$ cat src/rtl/simd_regfile_pkg.sv
// Shared regfile package: default geometry and the index-width helper.
// Imported by the register file top and its cells.
package simd_regfile_pkg;

    localparam int DATA_W_DEF = 64;
    localparam int DEPTH_DEF  = 8;

    // Index width for n entries (ceil(log2(n))).
    function automatic int idx_w(input int n);
        int w;
        w = 0;
        for (int i = 0; i < 31; i++) begin
            if ((1 << i) < n) begin
                w = i + 1;
            end
        end
        return w;
    endfunction

endpackage

$ cat src/rtl/simd_regfile_byte_merge.sv
// Per-byte two-port merge: port 0 over port 1 over base data.
// Ports: en0_i/be0_i/d0_i, en1_i/be1_i/d1_i, base_i -> q_o.
module byte_merge #(
    parameter int NB = 8
) (
    input  logic            en0_i,
    input  logic [NB-1:0]   be0_i,
    input  logic [NB*8-1:0] d0_i,
    input  logic            en1_i,
    input  logic [NB-1:0]   be1_i,
    input  logic [NB*8-1:0] d1_i,
    input  logic [NB*8-1:0] base_i,
    output logic [NB*8-1:0] q_o
);

    always_comb begin
        q_o = base_i;
        for (int b = 0; b < NB; b++) begin
            priority case (1'b1)
                en0_i && be0_i[b]: q_o[b*8 +: 8] = d0_i[b*8 +: 8];
                en1_i && be1_i[b]: q_o[b*8 +: 8] = d1_i[b*8 +: 8];
                default:           q_o[b*8 +: 8] = base_i[b*8 +: 8];
            endcase
        end
    end

endmodule

$ cat src/rtl/simd_regfile_cells.sv
// Codebase cells: one-hot index decoder and byte-enabled register.
// onehot_dec: en_i, idx_i -> oh_o.  regfile_cell: clk, rst_n, ld_i, d_i -> q_o.
module onehot_dec #(
    parameter int AW = 3
) (
    input  logic               en_i,
    input  logic [AW-1:0]      idx_i,
    output logic [(1<<AW)-1:0] oh_o
);

    always_comb begin
        oh_o        = '0;
        oh_o[idx_i] = en_i;
    end

endmodule

module regfile_cell #(
    parameter int NB = 8
) (
    input  logic            clk,
    input  logic            rst_n,
    input  logic [NB-1:0]   ld_i,
    input  logic [NB*8-1:0] d_i,
    output logic [NB*8-1:0] q_o
);

    logic [NB*8-1:0] data_q;

    always_ff @(posedge clk or negedge rst_n) begin
        if (!rst_n) begin
            data_q <= '0;
        end else begin
            for (int b = 0; b < NB; b++) begin
                if (ld_i[b]) begin
                    data_q[b*8 +: 8] <= d_i[b*8 +: 8];
                end
            end
        end
    end

    assign q_o = data_q;

endmodule

$ cat src/rtl/simd_regfile.sv
// Two-write / two-read SIMD register file with byte enables, write bypass
// and a per-register busy scoreboard (alloc sets, write-with-clear clears).
// Ports: clk, rst_n; write ports 0/1 (en, reg, be, data, clr);
// read ports 1/2 (reg -> data, busy); alloc_en/alloc_reg -> alloc_stall.
module simd_regfile
    import simd_regfile_pkg::*;
#(
    parameter  int DATA_W = DATA_W_DEF,
    parameter  int DEPTH  = DEPTH_DEF,
    localparam int AW     = idx_w(DEPTH),
    localparam int BE_W   = DATA_W / 8
) (
    input  logic              clk,
    input  logic              rst_n,
    input  logic              wr_en0,
    input  logic              wr_en1,
    input  logic [AW-1:0]     wr_reg0,
    input  logic [AW-1:0]     wr_reg1,
    input  logic [BE_W-1:0]   wr_be0,
    input  logic [BE_W-1:0]   wr_be1,
    input  logic [DATA_W-1:0] wr_data0,
    input  logic [DATA_W-1:0] wr_data1,
    input  logic              wr_clr0,
    input  logic              wr_clr1,
    input  logic [AW-1:0]     rd_reg1,
    input  logic [AW-1:0]     rd_reg2,
    output logic [DATA_W-1:0] rd_data1,
    output logic [DATA_W-1:0] rd_data2,
    output logic              rd_busy1,
    output logic              rd_busy2,
    input  logic              alloc_en,
    input  logic [AW-1:0]     alloc_reg,
    output logic              alloc_stall
);

    logic [DEPTH-1:0]  hit0;
    logic [DEPTH-1:0]  hit1;
    logic [DEPTH-1:0]  set;
    logic [DEPTH-1:0]  clr;
    logic [DEPTH-1:0]  busy_q;
    logic [DEPTH-1:0]  busy_d;
    logic              alloc_ok;
    logic [DATA_W-1:0] mem [DEPTH];

    onehot_dec #(.AW(AW)) u_dec0 (
        .en_i  (wr_en0),
        .idx_i (wr_reg0),
        .oh_o  (hit0)
    );

    onehot_dec #(.AW(AW)) u_dec1 (
        .en_i  (wr_en1),
        .idx_i (wr_reg1),
        .oh_o  (hit1)
    );

    for (genvar r = 0; r < DEPTH; r++) begin : g_reg
        logic [DATA_W-1:0] wd;
        logic [BE_W-1:0]   ld;

        assign ld = ({BE_W{hit0[r]}} & wr_be0)
                  | ({BE_W{hit1[r]}} & wr_be1);

        byte_merge #(.NB(BE_W)) u_wmerge (
            .en0_i  (hit0[r]),
            .be0_i  (wr_be0),
            .d0_i   (wr_data0),
            .en1_i  (hit1[r]),
            .be1_i  (wr_be1),
            .d1_i   (wr_data1),
            .base_i (mem[r]),
            .q_o    (wd)
        );

        regfile_cell #(.NB(BE_W)) u_cell (
            .clk   (clk),
            .rst_n (rst_n),
            .ld_i  (ld),
            .d_i   (wd),
            .q_o   (mem[r])
        );
    end

    // Bypass uses the same merge cell as the write path so precedence matches.
    logic byp01;
    logic byp11;
    logic byp02;
    logic byp12;

    assign byp01 = wr_en0 && (wr_reg0 == rd_reg1);
    assign byp11 = wr_en1 && (wr_reg1 == rd_reg1);
    assign byp02 = wr_en0 && (wr_reg0 == rd_reg2);
    assign byp12 = wr_en1 && (wr_reg1 == rd_reg2);

    byte_merge #(.NB(BE_W)) u_byp1 (
        .en0_i  (byp01),
        .be0_i  (wr_be0),
        .d0_i   (wr_data0),
        .en1_i  (byp11),
        .be1_i  (wr_be1),
        .d1_i   (wr_data1),
        .base_i (mem[rd_reg1]),
        .q_o    (rd_data1)
    );

    byte_merge #(.NB(BE_W)) u_byp2 (
        .en0_i  (byp02),
        .be0_i  (wr_be0),
        .d0_i   (wr_data0),
        .en1_i  (byp12),
        .be1_i  (wr_be1),
        .d1_i   (wr_data1),
        .base_i (mem[rd_reg2]),
        .q_o    (rd_data2)
    );

    // Stall looks only at registered busy; a same-cycle clear does not help.
    assign alloc_stall = alloc_en & busy_q[alloc_reg];
    assign alloc_ok    = alloc_en & ~alloc_stall;

    onehot_dec #(.AW(AW)) u_deca (
        .en_i  (alloc_ok),
        .idx_i (alloc_reg),
        .oh_o  (set)
    );

    // hit0/hit1 already carry wr_en, so a bare clear is ignored.
    assign clr = (hit0 & {DEPTH{wr_clr0}})
               | (hit1 & {DEPTH{wr_clr1}});

    // Set after clear: a same-cycle alloc and clear leaves the bit set.
    assign busy_d = (busy_q & ~clr) | set;

    always_ff @(posedge clk or negedge rst_n) begin
        if (!rst_n) begin
            busy_q <= '0;
        end else begin
            busy_q <= busy_d;
        end
    end

    assign rd_busy1 = busy_q[rd_reg1];
    assign rd_busy2 = busy_q[rd_reg2];

endmodule

$ cat config.mk
export PLATFORM = asap7
export DESIGN_NAME = simd_regfile
export DESIGN_NICKNAME = d
export VERILOG_FILES = /design/src/rtl/simd_regfile_pkg.sv /design/src/rtl/simd_regfile_byte_merge.sv /design/src/rtl/simd_regfile_cells.sv /design/src/rtl/simd_regfile.sv
export SDC_FILE = /design/constraint.sdc
export NUM_CORES = 2
export LEC_CHECK = 0
export BUFFER_PORTS_ARGS = -buffer_cell BUFx4_ASAP7_75t_R
export CAP_MARGIN = 0
export CORE_MARGIN = 1
export CORE_UTILIZATION = 50
export CORNER = TC
export CTS_CLUSTER_DIAMETER = 8
export DETAILED_ROUTE_END_ITERATION = 10
export PLACE_DENSITY = 0.7
export SLEW_MARGIN = 20
export SYNTH_ARGS = -nofsm -noshare
export SYNTH_HDL_FRONTEND = slang
export SYNTH_SLANG_ARGS = --single-unit
$ cat constraint.sdc
# times in ps, capacitances in fF
create_clock -name clk -period 880 [get_ports clk]
set_input_delay 176 -clock clk [delete_from_list [all_inputs] [get_ports clk]]
set_output_delay 176 -clock clk [all_outputs]
set_load 5 [all_outputs]
==> out/metrics.yaml <==
finalHoldViolations: 0
insertedDiodeCount: 0
yosys.area.top_type_share: 0.313
critPathRequiredTime_ps: 704
wl_m2_mm: 6.00
total_of_flip_flops_plus_latches_after_synthesis: 520
synth.largest_area_cell: "DFFASRHQNx1_ASAP7_75t_R"
status: "completed"
achievable-frequency_ghz: 1.32
yosys-top-cells-count: "OA21x2_ASAP7_75t_R, NAND2x1_ASAP7_75t_R, DFFASRHQNx1_ASAP7_75t_R"
cap_violations: 0
period_needed_ps: 757
cp_max_fo: 46
seq_area_frac_synth: 0.313
dieWidth_um: 37.5
buffer_ports.inserted: 296
fp.dieH_um: 37.5
cellPowerDensity_nw_per_um2: 4650
tritoncts_clock_tree: "done"
clock_tree.root_cell: "BUFx8_ASAP7_75t_R"
yosys_most_used_dff: "DFFASRHQNx1_ASAP7_75t_R"
num-nets-final: 5380
fp.dieArea_um2: 1400
gpl.final_weighted_congestion: 0.595
htreeDepth: 2
finalSetupTns_ps: 0
fin_worst_skew_ps: 11.1
cts_buffers: 51
post_route_core_utilization: 0.541
timing.critical_path.to_type: "output port"
synthDistinctLibCells: 42
timing.setup.critical_path_class: "in -> out"
cts_hold_buf: 0
number_of_remaining_drc_errors: 0
postSynthCellCount: 4846
dpl_cell_area_um2: 650
wire_per_inst_um: 3.56
area.sequential_um2: 197
initial_utilization: 0.502
globalRouteOverflowTotal: 0
worst_pin_slew_ps: 295
pin_count_of_the_biggest_net_entering_global_routing: 119
clock_pin_transition_on_the_worst_setup_and_hold_timing_paths_ps: 14
global_route_usage_sum: 0.163
finalSetupViolations: 0
via_count_of_the_first_global_routing_pass: 45300
multiInputGateArea_um2: 374
first_pass_grt_wire_length_mm: 28.3
layout-drive-gt1-share: 0.327
cts_num_sinks: 520
detailroute.wirelength.m4_mm: 3.50
fin_crit_sh: 0.860
maxSlewViolCount: 0
static-leakage-power_nw: 462
design.portCount: 297
drt-initial-drc-count: 2349
worst_ir_drop_vdd_mv: 2.08
hpwlAfterDp_mm: 12.6
rsz0062_at_grt: "no"
antenna_left: 0
overall_power_after_layout_w: 0.00315
area_delta_synth_final_pct: 7.74
via_count: 53600
cp_data_arrival_time_ps: 581
layout.cell_area.non_filler_um2: 678
cts.repair_timing.setup_buffer_count: 0
timing.max_slew.rel_slack: 0.0791
cts_buffer_depth: 3
synth_top_cells_by_area: "DFFASRHQNx1_ASAP7_75t_R, OA21x2_ASAP7_75t_R, AO221x1_ASAP7_75t_R"
row_count: 131
crit_path_start_kind: "input pin"
detailed_routing_iterations_pass_1: 7
finalWirelength_mm: 19.9
clock_latency_ps: 110
detailroute.wirelength.m3_mm: 9.66
syn-cell-area_um2: 630
final.fill_count: 6674
hold_path.class: "in -> async"
postSynthAreaPerCell_um2: 0.130
synthMostInstantiatedCell: "OA21x2_ASAP7_75t_R"
synth_warnings: 1
via_per_inst: 9.60
synth-async-reset-ratio: 1.00
fp.coreArea_um2: 1250
post_cts.resized_instances: 0
registers in the layout, summed over array words and instances, names as in the netlist:
name and flops:
g.u_cell.q_o 512, busy_q 8
cell usage in the layout, fill, tap and decap left out, types with 16 or more instances in the layout:
cell type	n
DFFASRHQNx1_ASAP7_75t_R	520
OR3x1_ASAP7_75t_R	42
OA211x2_ASAP7_75t_R	163
NOR2x1_ASAP7_75t_R	464
BUFx6f_ASAP7_75t_R	18
NAND2x2_ASAP7_75t_R	17
TIEHIx1_ASAP7_75t_R	520
AO32x1_ASAP7_75t_R	138
BUFx3_ASAP7_75t_R	34
AND5x2_ASAP7_75t_R	16
AND3x1_ASAP7_75t_R	54
AO221x1_ASAP7_75t_R	490
AND4x1_ASAP7_75t_R	40
OA22x2_ASAP7_75t_R	128
AND2x2_ASAP7_75t_R	82
BUFx4_ASAP7_75t_R	293
AO21x1_ASAP7_75t_R	269
OA21x2_ASAP7_75t_R	820
AND2x4_ASAP7_75t_R	17
INVx1_ASAP7_75t_R	223
NAND2x1_ASAP7_75t_R	751
BUFx16f_ASAP7_75t_R	50
worst paths after layout:
| kind | slack [ps] | cells past startpoint | endpoint | from |
|---|---|---|---|---|
| min in group clk | 66 | 1 | busy_q[4] | busy_q[4] |
| min reg2reg | 66 | 1 | busy_q[4] | busy_q[4] |
| min | 64 | 1 | g_reg[2].u_cell.q_o[12] | rst_n |
| max in group asynchronous | 583 | 3 | g_reg[7].u_cell.q_o[22] | rst_n |
| max reg2reg | 651 | 5 | busy_q[6] | busy_q[0] |
| max | 123 | 9 | rd_data1[38] | rd_reg1[0] |
logic make-up (layout without fill, tap and decap cells):
kind of cell / after synthesis / count (layout) / synth area share
xor+xnor: 12 / 12 / 0.00308
simple gates: 1497 / 1497 / 0.218
compound gates: 2027 / 2027 / 0.373
flops: 520 / 520 / 0.313
buf+inv: 789 / 679 / 0.0927
other cells: 1 / 520 / 0.0000695
critical path: stages:
cell                 delay [ps]
BUFx4_ASAP7_75t_R            51
BUFx6f_ASAP7_75t_R           54
BUFx24_ASAP7_75t_R           51
NAND2x1_ASAP7_75t_R          14
OA211x2_ASAP7_75t_R          39
OR3x1_ASAP7_75t_R            30
AND3x1_ASAP7_75t_R           24
OA22x2_ASAP7_75t_R           30
BUFx4_ASAP7_75t_R            31
routing by layer:
layer | track usage | vias up | share of wire
M6 | 0 | 2 | 0.00045
M3 | 0.335 | 5934 | 0.49
M1 | - | 17800 | -
M5 | 0.0340 | 18 | 0.035
M4 | 0.0501 | 562 | 0.18
M2 | 0.377 | 29300 | 0.30
M7 | 0 | - | 0
layout make-up:
type,instances,area share
Clock buffer,61,0.0260
Tie cell,520,0.0335
Tap cell,328,0.0141
Clock inverter,33,0.0119
Inverter,228,0.0149
Sequential cell,520,0.291
Timing Repair Buffer,357,0.0575
Multi-Input combinational cell,3536,0.551
per-stage QoR:
stage | hold WS, ps | setup slack [ps] | std cells
global placement | 65.1 | 131 | 5482
finish | 63.9 | 123 | 5583
detailed placement | 65.2 | 137 | 5482
floorplan | 58.6 | 321 | 5365
global route | 56.3 | 128 | 5583
CTS | 64.8 | 136 | 5576
report_power, final:
part / switching (W) / total, W / internal [W]
Clock: 0.000365 / 0.000819 / 0.000454
Sequential: 0.000202 / 0.00109 / 0.000886
Combinational: 0.000545 / 0.00125 / 0.000702
(Power assumes the default switching activity.)
